File: src/rtl/eth_frame_rx.sv
// rtl/eth_frame_rx.sv - GMII-style byte-serial Ethernet frame receiver with valid/ready delivery
//
// Parses preamble, SFD, destination MAC, source MAC, EtherType and a 32-bit
// payload. Frames addressed to MAC_ADDR_LOCAL carrying ETH_TYPE_IPV4 are
// delivered through a single-entry output register. Every burst is counted
// as either delivered (rx_ok_cnt) or dropped (rx_drop_cnt).
//
// Optional feature: define ETH_RX_BCAST_EN to also accept the broadcast
// destination 48'hFFFFFFFFFFFF.
//
// Ports:
//   clk, rst_n         clock, asynchronous active-low reset
//   rx_dv, rxd, rx_er  receive strobe, byte and PHY error
//   tcp_ip_rx_data     delivered payload, first byte in [31:24]
//   tcp_ip_rx_valid    output register full
//   tcp_ip_rx_ready    consumer accepts the output register
//   rx_src_mac         source MAC of the delivered frame
//   rx_ok_cnt          delivered frames, saturating
//   rx_drop_cnt        dropped bursts, saturating
module eth_frame_rx #(
  parameter logic [47:0] MAC_ADDR_LOCAL = 48'h000A35000001,
  parameter logic [15:0] ETH_TYPE_IPV4  = 16'h0800,
  parameter int          MIN_PREAMBLE   = 7
) (
  input  logic        clk,
  input  logic        rst_n,
  input  logic        rx_dv,
  input  logic [7:0]  rxd,
  input  logic        rx_er,
  output logic [31:0] tcp_ip_rx_data,
  output logic        tcp_ip_rx_valid,
  input  logic        tcp_ip_rx_ready,
  output logic [47:0] rx_src_mac,
  output logic [15:0] rx_ok_cnt,
  output logic [15:0] rx_drop_cnt
);

  typedef enum logic [2:0] {
    S_SYNC, S_IDLE, S_PREAMBLE, S_HEADER, S_PAYLOAD, S_TAIL, S_DROP
  } state_t;

  state_t      state;
  logic [2:0]  pre_cnt;
  logic [3:0]  idx;
  logic [47:0] dst_sr;
  logic [47:0] src_sr;
  logic [15:0] type_sr;
  logic [31:0] pay_sr;

  logic dst_ok;
  logic frame_ok;
  logic slot_free;

  always_comb begin
    dst_ok = (dst_sr == MAC_ADDR_LOCAL);
`ifdef ETH_RX_BCAST_EN
    dst_ok = dst_ok || (dst_sr == 48'hFFFF_FFFF_FFFF);
`else
`endif
    // Only a frame that reached TAIL has a complete header and payload.
    frame_ok  = (state == S_TAIL) && dst_ok && (type_sr == ETH_TYPE_IPV4);
    // The slot is free if empty or being drained on this very edge.
    slot_free = !tcp_ip_rx_valid || tcp_ip_rx_ready;
  end

  always_ff @(posedge clk or negedge rst_n) begin
    if (!rst_n) begin
      state           <= S_SYNC;
      pre_cnt         <= 3'd0;
      idx             <= 4'd0;
      dst_sr          <= 48'd0;
      src_sr          <= 48'd0;
      type_sr         <= 16'd0;
      pay_sr          <= 32'd0;
      tcp_ip_rx_data  <= 32'd0;
      tcp_ip_rx_valid <= 1'b0;
      rx_src_mac      <= 48'd0;
      rx_ok_cnt       <= 16'd0;
      rx_drop_cnt     <= 16'd0;
    end else begin
      // Drain first; a load later in this block overrides the clear.
      if (tcp_ip_rx_valid && tcp_ip_rx_ready)
        tcp_ip_rx_valid <= 1'b0;

      case (state)
        S_SYNC: begin
          if (!rx_dv)
            state <= S_IDLE;
        end
        S_IDLE: begin
          if (rx_dv) begin
            if (rxd == 8'h55) begin
              state   <= S_PREAMBLE;
              pre_cnt <= 3'd1;
            end else begin
              state <= S_DROP;
            end
          end
        end
        default: begin
          if (!rx_dv) begin
            // End of burst: every burst is counted exactly once here.
            state <= S_IDLE;
            if (frame_ok && slot_free) begin
              tcp_ip_rx_data  <= pay_sr;
              rx_src_mac      <= src_sr;
              tcp_ip_rx_valid <= 1'b1;
              if (rx_ok_cnt != 16'hFFFF)
                rx_ok_cnt <= rx_ok_cnt + 16'd1;
            end else begin
              if (rx_drop_cnt != 16'hFFFF)
                rx_drop_cnt <= rx_drop_cnt + 16'd1;
            end
          end else if (rx_er && state != S_DROP) begin
            state <= S_DROP;
          end else begin
            case (state)
              S_PREAMBLE: begin
                if (rxd == 8'h55) begin
                  if (pre_cnt != 3'd7)
                    pre_cnt <= pre_cnt + 3'd1;
                end else if (rxd == 8'hD5 && pre_cnt >= 3'(MIN_PREAMBLE)) begin
                  state <= S_HEADER;
                  idx   <= 4'd0;
                end else begin
                  state <= S_DROP;
                end
              end
              S_HEADER: begin
                if (idx < 4'd6)
                  dst_sr <= {dst_sr[39:0], rxd};
                else if (idx < 4'd12)
                  src_sr <= {src_sr[39:0], rxd};
                else
                  type_sr <= {type_sr[7:0], rxd};
                if (idx == 4'd13) begin
                  state <= S_PAYLOAD;
                  idx   <= 4'd0;
                end else begin
                  idx <= idx + 4'd1;
                end
              end
              S_PAYLOAD: begin
                pay_sr <= {pay_sr[23:0], rxd};
                idx    <= idx + 4'd1;
                if (idx == 4'd3)
                  state <= S_TAIL;
              end
              default: ;
            endcase
          end
        end
      endcase
    end
  end

endmodule

File: config.mk
export PLATFORM = ihp-sg13g2
export DESIGN_NAME = eth_frame_rx
export DESIGN_NICKNAME = d
export VERILOG_FILES = /design/src/rtl/eth_frame_rx.sv
export SDC_FILE = /design/constraint.sdc
export NUM_CORES = 1
export LEC_CHECK = 0
export BUFFER_PORTS_ARGS = -buffer_cell sg13g2_buf_2
export CAP_MARGIN = 20
export CORE_ASPECT_RATIO = 1.1
export CORE_MARGIN = 24
export CORE_UTILIZATION = 50
export CTS_CLUSTER_DIAMETER = 80
export DETAILED_ROUTE_END_ITERATION = 7
export MAX_ROUTING_LAYER = Metal4
export PLACE_DENSITY = 0.72
export SLEW_MARGIN = 10
export SYNTH_ARGS = -nofsm -noshare
export SYNTH_HDL_FRONTEND = slang
export SYNTH_SLANG_ARGS = --single-unit
export TNS_END_PERCENT = 10
File: constraint.sdc
create_clock -name clk -period 1.35 [get_ports clk]
set_input_delay 0.0675 -clock clk [delete_from_list [all_inputs] [get_ports clk]]
set_output_delay 0.0675 -clock clk [all_outputs]
set_load 0.01 [all_outputs]
==> results of run 1 <==
==> timing repair <==
item                       4_1_cts  5_1_grt
resized for setup               16       24
setup endpoints to repair      124      248
setup buffers                    4        2
pin swaps                       19        8
==> cells by family after synthesis <==
logic type,after synthesis
simple gates,156
compound gates,35
xor+xnor,26
buf+inv,60
mux,230
flops,267
==> power groups by stage <==
stage / Clock, mW / Sequential, mW / Combinational (mW)
CTS: 7.13 / 12.7 / 2.07
global route: 7.39 / 12.8 / 2.29
finish: 7.05 / 12.7 / 2.09
floorplan: 0 / 12.7 / 1.29
detailed placement: 0 / 12.8 / 2.04
global placement: 0 / 12.8 / 2.00
==> stage by stage <==
stage | cell area (sq um) | setup TNS (ns) | setup WS [ns]
2_1_floorplan | 20200 | -0.0200 | -0.00883
3_3_place_gp | 22700 | -16.12 | -0.224
3_5_place_dp | 22700 | -18.58 | -0.252
4_1_cts | 24900 | -15.01 | -0.198
5_1_grt | 25000 | -20.59 | -0.265
6_report | 25000 | -10.98 | -0.175
==> synthesized netlist by cell type (12+ instances only) <==
cell type,number,area share
xnor2_1,22,0.016
mux2_1,230,0.21
nand4_1,15,0.0081
nand2_1,25,0.0090
nor2_1,19,0.0069
dfrbpq_1,267,0.65
nand3_1,19,0.0086
nand2b_1,12,0.0054
o21ai_1,18,0.0081
buf_2,16,0.0072
inv_1,13,0.0035
buf_1,20,0.0072
==> worst paths after layout <==
kind / from / slack [ns] / to
hold reg to reg: rx_drop_cnt[6] / 0.29 / rx_drop_cnt[6]
setup / recovery: type_sr[5] / -0.18 / rx_ok_cnt[12]
min in group asynchronous: rst_n / 0.06 / dst_sr[39]
max in group asynchronous: rst_n / 0.74 / rx_src_mac[38]
setup reg to reg: type_sr[5] / -0.18 / rx_ok_cnt[12]
hold / removal: rxd[5] / 0.03 / src_sr[5]
==> cell usage in the layout, fill, tap and decap left out, types with 9 or more instances in the layout <==
master,synthesis,routed
buf_1,20,144
inv_1,13,13
buf_8,4,29
xnor2_1,22,22
nand4_1,15,15
mux2_1,230,230
nand2b_1,12,11
nor2_1,19,17
and2_1,11,11
nand3_1,19,19
buf_16,0,41
nor4_2,8,12
o21ai_1,18,18
nand2_1,25,24
buf_2,16,150
dfrbpq_1,267,263
buf_4,7,24
a21oi_1,10,9
==> state kept, by name, summed over array words and instances, names as in the netlist <==
| name | flops |
|---|---|
| dst_sr | 48 |
| idx | 4 |
| pay_sr | 32 |
| pre_cnt | 3 |
| rx_drop_cnt | 16 |
| rx_ok_cnt | 16 |
| rx_src_mac | 48 |
| src_sr | 48 |
| state | 3 |
| tcp_ip_rx_data | 32 |
| tcp_ip_rx_valid | 1 |
| type_sr | 16 |
==> cell type report <==
cell class | instances | share of cell area
Sequential cell | 267 | 0.523
Multi-Input combinational cell | 447 | 0.262
Timing Repair Buffer | 339 | 0.131
Clock buffer | 49 | 0.0810
Inverter | 13 | 0.00290
Clock inverter | 2 | 0.000653
==> per-layer routing <==
layer | global-route usage | share of wire | vias to the layer above
Metal5 | - | 0 | -
Metal4 | 0 | 0.0048 | 0
Metal3 | 0.119 | 0.47 | 43
Metal2 | 0.169 | 0.53 | 3079
Metal1 | - | - | 3647
==> metrics.md, run 1 <==
| Metric | Value |
|---|---|
| Buf/Inv on CP | `2` |
| Clk Latency, worst-skew pair | `0.30 ns` |
| DP Wirelength | `~26 mm` |
| Final Total Pwr | `21.9 mW` |
| CORE AREA | `between 30000 and 40000 sq um` |
| Sequential cell area | `13100 sq um` |
| Detailed-routed wire length on Metal4 | `~160 um` |
| Failing checks | `setup timing` |
| Compound-Gate Fraction of Synth Area | `0.0172` |
| Placed instance count | `1060` |
| First DRT Iteration DRCs | `approximately 340` |
| GRT Total Usage | `0.0980` |
| Fin crit share | `1.13` |
| P_leak | `around 1100 nW` |
| Syn nets | `787` |
| Clock power frac | `0.323` |
| Final WS setup | `-0.175 ns` |
| IO Pins | `126` |
| Cells after synthesis | `between 700 and 800` |
| Per-cell routed wire length | `29.7 um` |
| RSZ-0062 raised after global routing | `true` |
| Die H | `258 um` |
| Final Slew Violations | `0` |
| Combinational power share | `0.096` |
| Actual slew at the worst max-slew pin | `0.301 ns` |
| CP max-delay cell | `or4_1` |
| Metal2 Wirelength | `between 15 and 20 mm` |
| Share of synthesized area spent on multiplexers | `0.208` |
| Drt pass-1 iters | `4` |
| Max cap viols | `0` |
| Maximum vdd drop | `roughly 10 mV` |
| Sw Pwr | `between 3 and 4 mW` |
| Critical path launch point type | `flip-flop` |
| WHS | `0.0298 ns` |
| Critical Path Most Common Cell | `or4_1` |
| Vias | `about 6800` |
| Cell area after synthesis | `20100 sq um` |
| DR WL Metal3 | `around 16 mm` |
| PortBufs | `125` |
| Worst endpoint required time | `1.53 ns` |
| Tapcells | `0` |
| Worst-path clk slew | `approximately 0.030 ns` |
| Arr. time, crit path | `between 1.5 and 2 ns` |
| Register share of total power | `0.582` |
| DRT antenna net count | `0` |
| Worst-path fanout max | `5` |
| Largest family of logic cells by synthesized area | `multiplexers` |
| R2r worst-path depth | `8` |
| PD cells | `between 800 and 900 nW/um^2` |
| Root buf cell | `buf_8` |
| Worst Setup End Kind | `flip-flop` |
| Die width | `239 um` |
| Final number of setup-violating endpoints | `approximately 110` |
| Clk buf depth | `3` |
| Avg Cell Area, Syn | `about 26 sq um` |
| Max-fanout violation count | `0` |
| Cell family with most CP delay | `simple AND/OR/NAND/NOR gates` |
| Layout Utilization | `0.642` |
| Hold depth | `2` |
| N_diodes | `0` |
| Total Die Area | `between 60000 and 70000 sq um` |
| Endpoints failing hold | `0` |
| Hold Crit Class | `primary input to flip-flop` |
| Grt ovf | `0` |
| Fmax | `656 MHz` |
| Worst stage delay on the critical path | `between 0.2 and 0.25 ns` |
| Tmin final | `about 1.5 ns` |
| #FFs+latches synth | `267` |
| Initial antenna violation count | `0` |
| FP Rows | `54` |
| Unique masters post-synth | `31` |
| Worst rel slew slack | `0.880` |
| Clock sink count | `about 270` |
| Depth of the CTS H-tree | `3` |
| CTS hold repair buffers | `0` |
| Area growth syn-to-layout | `24.5%` |
| Fillers | `~1700` |
| Layout Nets | `approximately 1100` |
| Share of layout cells above drive strength 1 | `0.245` |
| Switching share of power | `0.170` |
| Total CTS buffers | `43` |
| XOR/XNOR share of the synthesized area | `0.0188` |
| DRC Markers | `0` |
| Number of global-route vias before repair | `7449` |
| Finished Layout Cells | `roughly 1100` |
| Seq/Total Area, Yosys | `0.651` |
| Drt total wl | `~33 mm` |
| Average via count per standard cell | `6.06` |
| Footprint of the multi-input gates | `6550 sq um` |
| Simple-gate area share of the yosys netlist | `0.0777` |
| First-pass GRT wire length | `51.6 mm` |
| Synthesis warning total | `1` |
| Status | `finished, violations left` |
| Initial Util | `0.515` |
| Setup Crit Path Kind | `flip-flop to flip-flop` |
| Worst Skew | `about 0.010 ns` |
| CTS tree | `done` |
| Crit path cell chain | `or4_1 > or4_1 > nor3_2 > nand4_1 > buf_4 > buf_8 > nor4_2 > mux2_1` |
| GP Congestion | `roughly 0.68` |
| Critical path depth | `8` |
| Ys flop type | `dfrbpq_1` |
| Largest net degree at the start of global routing | `9` |
| Int Pwr | `18.2 mW` |
Power figures use the tool's default switching activity.
==> inputs of run 2 (changes only) <==
--- a/config.mk
+++ b/config.mk
@@ -7,13 +7,15 @@
 export LEC_CHECK = 0
 export BUFFER_PORTS_ARGS = -buffer_cell sg13g2_buf_2
 export CAP_MARGIN = 20
+export CELL_PAD_IN_SITES_DETAIL_PLACEMENT = 1
+export CELL_PAD_IN_SITES_GLOBAL_PLACEMENT = 1
 export CORE_ASPECT_RATIO = 1.1
 export CORE_MARGIN = 24
-export CORE_UTILIZATION = 50
+export CORE_UTILIZATION = 45
 export CTS_CLUSTER_DIAMETER = 80
 export DETAILED_ROUTE_END_ITERATION = 7
 export MAX_ROUTING_LAYER = Metal4
-export PLACE_DENSITY = 0.72
+export PLACE_DENSITY = 0.75
 export SLEW_MARGIN = 10
 export SYNTH_ARGS = -nofsm -noshare
 export SYNTH_HDL_FRONTEND = slang
==> run 2 against run 1 <==
Compared with the run above: the flow still finishes with violations (setup timing); via count rose by 1.9%; final area rose by 0.68%; sequential power barely moved; clock skew fell by 0.0023 ns; non-clock buffer count rose by 2; sequential share of layout area fell by 0.32 points; global-route usage rose by 0.13 points; critical path depth rose by 1; setup slack got worse by 0.039 ns; total power rose by 1.0%; largest power group unchanged; combinational power barely moved.
==> metrics.md, run 2 (synthesis gave the netlist of run 1 again) <==
| Metric | Value |
|---|---|
| Critical path launch point type | `flip-flop` |
| Total CTS buffers | `43 (unchanged)` |
| Failing checks | `setup timing` |
| GP Congestion | `0.665 (-2.1%)` |
| Fin crit share | `1.16 (+0.0292)` |
| Biggest regs | `dst_sr x48, rx_src_mac x48, src_sr x48` |
| Fmax | `639 MHz (-2.5%)` |
| Placed instance count | `1059 (-0.094%)` |
| Hold Crit Class | `primary input to flip-flop` |
| Int Pwr | `18.3 mW (+0.54%)` |
| Switching share of power | `0.173 (+0.00386)` |
| Max-fanout violation count | `0 (unchanged)` |
| Actual slew at the worst max-slew pin | `0.246 ns (-0.0544 ns)` |
| Drt pass-1 iters | `4 (unchanged)` |
| CORE AREA | `43300 sq um (+11%)` |
| DP Wirelength | `27.9 mm (+9.1%)` |
| Detailed-routed wire length on Metal4 | `236 um (+48%)` |
| Average via count per standard cell | `6.17 (+1.8%)` |
| Worst-path clk slew | `0.03 ns (about the same)` |
| Most frequent cells in the layout | `dfrbpq_1 (258), mux2_1 (230), buf_2 (153), buf_1 (146), buf_16 (45)` |
| Layout Utilization | `0.581 (-0.0603)` |
| Commonest non-fill, non-tap cell in the layout | `dfrbpq_1` |
| Largest net degree at the start of global routing | `9 (unchanged)` |
| Worst Skew | `0.00818 ns (-0.00230 ns)` |
| Fin Setup TNS | `-15.00 ns (-4.02 ns)` |
| Initial antenna violation count | `0 (unchanged)` |
| First DRT Iteration DRCs | `275 (-20%)` |
| Setup Crit Path Kind | `flip-flop to flip-flop` |
| Die H | `270 um (+4.4%)` |
| Post-DP Area | `22800 sq um (+0.13%)` |
| Die width | `249 um (+4.3%)` |
| DRT antenna net count | `0 (unchanged)` |
| Endpoints failing hold | `0 (unchanged)` |
| Max cap viols | `0 (unchanged)` |
| Sw Pwr | `3.83 mW (+3.3%)` |
| DR WL Metal3 | `16.5 mm (+6.5%)` |
| N_diodes | `0 (unchanged)` |
| Root buf cell | `buf_8` |
| Arr. time, crit path | `1.75 ns (+0.04 ns)` |
| Final number of setup-violating endpoints | `109 (+0.93%)` |
| First-pass GRT wire length | `56.7 mm (+9.8%)` |
| Drt total wl | `37.1 mm (+12%)` |
| Grt ovf | `0 (unchanged)` |
| Worst Setup End Kind | `flip-flop` |
| Worst endpoint required time | `1.53 ns (about the same)` |
| Finished Layout Cells | `1118 (+0.090%)` |
| Tapcells | `0 (unchanged)` |
| DRC Markers | `0 (unchanged)` |
| Number of global-route vias before repair | `7866 (+5.6%)` |
| Register share of total power | `0.578 (-0.004)` |
| Vias | `6895 (+1.9%)` |
| Combinational power share | `0.095 (about the same)` |
| RSZ-0062 raised after global routing | `true` |
| Clk Latency, worst-skew pair | `0.30 ns (about the same)` |
| Area growth syn-to-layout | `25.4%` |
| CTS tree | `done` |
| Total Die Area | `67300 sq um (+8.9%)` |
| Share of layout cells above drive strength 1 | `0.253 (+0.00783)` |
| Final Slew Violations | `0 (unchanged)` |
| PortBufs | `125 (unchanged)` |
| Tmin final | `1.56 ns (+0.0394 ns)` |
| Final WS setup | `-0.215 ns (-0.0394 ns)` |
| GRT Total Usage | `0.0994 (+0.00134)` |
| IO Pins | `126 (unchanged)` |
| PD cells | `877 nW/um^2 (+0.32%)` |
| Metal2 Wirelength | `20.3 mm (+16%)` |
| Final Total Pwr | `22.1 mW (+1.0%)` |
| Clock power frac | `0.326 (+0.003)` |
| Worst-path fanout max | `4 (-1)` |
| Initial Util | `0.464 (-0.0516)` |
| Finished Cell Area | `25200 sq um (+0.68%)` |
| Worst rel slew slack | `0.902 (+0.0217)` |
| Depth of the CTS H-tree | `3 (unchanged)` |
| FP Rows | `57 (+5.6%)` |
| P_leak | `1240 nW (+14%)` |
| Maximum vdd drop | `14.8 mV (+46%)` |
| Clk buf depth | `3 (unchanged)` |
| Per-cell routed wire length | `33.2 um (+12%)` |
| Status | `finished, violations left` |
| Dpl ws | `-0.351 ns (-0.0989 ns)` |
| CTS hold repair buffers | `0 (unchanged)` |
| Layout Nets | `1126 (+0.18%)` |
| Clock sink count | `267 (unchanged)` |
| WHS | `0.0278 ns (-0.00204 ns)` |
run 2: cell count changes in the layout (fill, tap and decap cells not counted), sizes merged:
| cell | previous run | this run |
|---|---|---|
| buf | 388 | 391 |
| inv | 15 | 13 |
run 2: layer usage:
metal / share of wire / global-route usage
Metal2: 0.55 / 0.177
Metal3: 0.45 / 0.117
Metal4: 0.0064 / 0
Metal5: 0 / -
run 2: repair_timing:
action	CTS	global route
setup buffers	4	5
setup endpoints to repair	162	250
pin swaps	25	11
gates resized for setup	22	30
run 2: layout make-up:
| type | instances | area (sq um) |
|---|---|---|
| sequential | 267 | 13100 |
| multi-input combinational | 447 | 6580 |
| timing repair buffer | 341 | 3370 |
| clock buffer | 50 | 2070 |
| inverter | 13 | 72.6 |
| fill | 2418 | 18100 |
run 2: path summary, 6_finish.rpt:
kind	from	to	slack (ns)	depth (start not counted)
worst min register to register	rx_drop_cnt[6]	rx_drop_cnt[6]	0.29	1
min in group asynchronous	rst_n	rx_ok_cnt[0]	0.21	2
worst max-delay path	type_sr[9]	rx_ok_cnt[13]	-0.21	9
worst max register to register	type_sr[9]	rx_ok_cnt[13]	-0.21	9
worst min-delay path	rxd[0]	src_sr[0]	0.03	2
max in group asynchronous	rst_n	pay_sr[26]	0.75	4
run 2: worst max-delay path, stage by stage, from the launching register on:
cell and delay [ns]:
dfrbpq_2 0.18, or4_1 0.20, or4_1 0.19, nor3_2 0.14
nand4_1 0.13, buf_2 0.14, buf_8 0.09, buf_1 0.07
nor4_2 0.11, mux2_1 0.19
run 2: power groups by stage:
stage	registers (mW)	logic, mW	clock network (mW)
after floorplan	12.7	1.29	0
after global placement	12.8	1.96	0
after detailed placement	12.9	2.02	0
after CTS	12.8	2.06	7.28
after global routing	12.9	2.31	7.57
final	12.8	2.11	7.21
==> inputs of run 3 (changes only) <==
==> constraint.sdc (replaced) <==
create_clock -name clk -period 1.3 [get_ports clk]
set_input_delay 0.065 -clock clk [delete_from_list [all_inputs] [get_ports clk]]
set_output_delay 0.065 -clock clk [all_outputs]
set_load 0.01 [all_outputs]
==> run 3 against run 2 <==
Compared with the run above: the flow still finishes with violations (setup timing); hold slack about the same; total power rose by 4.1%; sequential share of layout area shrank 0.49 points; sequential power increased by 3%; via count up 1.0%; register-to-register slack got worse by 0.06 ns; non-clock buffer count increased by 4; first-iteration DRC count down 12%; final area is 0.92% higher; clock skew grew 0.0027 ns.
==> metrics.md, run 3 (synthesis gave the netlist of run 1 again) <==
| Metric | Value |
|---|---|
| PortBufs | `125 (unchanged)` |
| Total CTS buffers | `43 (unchanged)` |
| Layout Nets | `1130 (+0.36%)` |
| Detailed-routed wire length on Metal4 | `348 um (+47%)` |
| CTS hold repair buffers | `0 (unchanged)` |
| Die H | `270 um (unchanged)` |
| Worst-path fanout max | `8 (+4)` |
| PD cells | `904 nW/um^2 (+3.1%)` |
| IO Pins | `126 (unchanged)` |
| Final WS setup | `-0.273 ns (-0.0579 ns)` |
| N_diodes | `0 (unchanged)` |
| Final Total Pwr | `23.0 mW (+4.1%)` |
| Per-cell routed wire length | `33.2 um (+0.20%)` |
| Worst Setup End Kind | `flip-flop` |
| Share of layout cells above drive strength 1 | `0.252 (-0.000902)` |
| FP Rows | `57 (unchanged)` |
| Fmax | `636 MHz (-0.50%)` |
| Fillers | `2384 (-1.4%)` |
| WHS | `0.0280 ns (+0.000234 ns)` |
| Clk buf depth | `3 (unchanged)` |
| Worst rel slew slack | `0.892 (-0.0103)` |
| Grt ovf | `0 (unchanged)` |
| Vias | `6964 (+1.0%)` |
| Metal2 Wirelength | `20.5 mm (+0.89%)` |
| Arr. time, crit path | `1.75 ns (about the same)` |
| CORE AREA | `43300 sq um (unchanged)` |
| Root buf cell | `buf_8` |
| Worst-path clk slew | `0.02 ns (about the same)` |
| First DRT Iteration DRCs | `243 (-12%)` |
| GP Congestion | `0.672 (+0.98%)` |
| Tapcells | `0 (unchanged)` |
| Failing checks | `setup timing` |
| Worst endpoint required time | `1.48 ns (-0.05 ns)` |
| DRT antenna net count | `0 (unchanged)` |
| Initial Util | `0.464 (unchanged)` |
| CTS tree | `done` |
| Average via count per standard cell | `6.21 (+0.64%)` |
| DR WL Metal3 | `16.5 mm (-0.51%)` |
| DP Wirelength | `27.9 mm (about the same)` |
| Largest net degree at the start of global routing | `9 (unchanged)` |
| Final number of setup-violating endpoints | `112 (+2.8%)` |
| DRC Markers | `0 (unchanged)` |
| Setup Crit Path Kind | `flip-flop to flip-flop` |
| Hold Crit Class | `primary input to flip-flop` |
| Most frequent cells in the layout | `dfrbpq_1 (260), mux2_1 (230), buf_2 (150), buf_1 (146), buf_16 (50)` |
| Max cap viols | `0 (unchanged)` |
| Number of global-route vias before repair | `7859 (-0.089%)` |
| Clock sink count | `267 (unchanged)` |
| Area growth syn-to-layout | `26.5%` |
| Drt total wl | `37.3 mm (+0.56%)` |
| Status | `finished, violations left` |
| Commonest non-fill, non-tap cell in the layout | `dfrbpq_1` |
| RSZ-0062 raised after global routing | `true` |
| Fin crit share | `1.21 (+0.0506)` |
| GRT Total Usage | `0.101 (+0.00145)` |
| Max-fanout violation count | `0 (unchanged)` |
| Endpoints failing hold | `0 (unchanged)` |
| Die width | `249 um (unchanged)` |
| Final Slew Violations | `0 (unchanged)` |
| First-pass GRT wire length | `57.7 mm (+1.8%)` |
| P_leak | `1240 nW (-0.24%)` |
| Tmin final | `1.57 ns (+0.00789 ns)` |
| Clk Latency, worst-skew pair | `0.31 ns (about the same)` |
| Initial antenna violation count | `0 (unchanged)` |
| Depth of the CTS H-tree | `3 (unchanged)` |
| Worst Skew | `0.0108 ns (+0.00266 ns)` |
| Total Die Area | `67300 sq um (unchanged)` |
| Biggest regs | `dst_sr x48, rx_src_mac x48, src_sr x48` |
| Critical path launch point type | `flip-flop` |
| Actual slew at the worst max-slew pin | `0.272 ns (+0.0258 ns)` |
| Maximum vdd drop | `16.0 mV (+8.7%)` |
| Fin Setup TNS | `-23.60 ns (-8.60 ns)` |
| Layout Utilization | `0.587 (+0.00532)` |
| Dpl ws | `-0.299 ns (+0.0517 ns)` |
| Drt pass-1 iters | `4 (unchanged)` |
run 3: final timing paths:
check | startpoint | end | slack (ns) | cells past startpoint
max in group asynchronous | rst_n | src_sr[18] | 0.70 | 3
min in group asynchronous | rst_n | src_sr[12] | 0.06 | 1
hold / removal | tcp_ip_rx_ready | tcp_ip_rx_valid | 0.03 | 3
setup reg to reg | type_sr[2] | rx_src_mac[38] | -0.27 | 9
hold reg to reg | rx_drop_cnt[13] | rx_drop_cnt[13] | 0.29 | 1
setup / recovery | type_sr[2] | rx_src_mac[38] | -0.27 | 9
run 3: timing repair:
action	4_1_cts	5_1_grt
gates resized for setup	19	21
setup buffers	1	4
endpoints found under the setup margin	176	207
pin swaps	9	6
run 3: worst max-delay path, stage by stage (launching register included):
cell	delay (ns)
dfrbpq_1	0.18
or4_1	0.20
or4_1	0.20
nor3_2	0.16
nand4_1	0.16
buf_4	0.14
buf_2	0.10
buf_16	0.09
buf_4	0.09
mux2_1	0.14
run 3: metrics by stage:
step	cell area (sq um)	instances
2_1_floorplan	20200	774
3_3_place_gp	23100	1067
3_5_place_dp	23100	1067
4_1_cts	25200	1118
5_1_grt	25400	1122
6_report	25400	1122
run 3: metal layers:
| layer | track usage | vias to the layer above | share of wire |
|---|---|---|---|
| Metal2 | 0.183 | 3244 | 0.55 |
| Metal4 | 0.00102 | 0 | 0.0093 |
| Metal5 | - | - | 0 |
| Metal3 | 0.115 | 60 | 0.44 |
| Metal1 | - | 3660 | - |
run 3: power by group:
group | switching (mW) | total (mW) | internal [mW]
clock network | 2.44 | 7.51 | 5.07
registers | 0.565 | 13.2 | 12.7
logic | 0.999 | 2.23 | 1.23
total | 4.00 | 23.0 | 19.0
run 3: area by class of cell:
class / count / area (sq um) / area share
flip-flops and latches: 267 / 13100 / 0.515
multi-input cells: 447 / 6560 / 0.258
repair buffers: 345 / 3630 / 0.143
clock buffers: 50 / 2070 / 0.0815
inverters: 13 / 72.6 / 0.00285
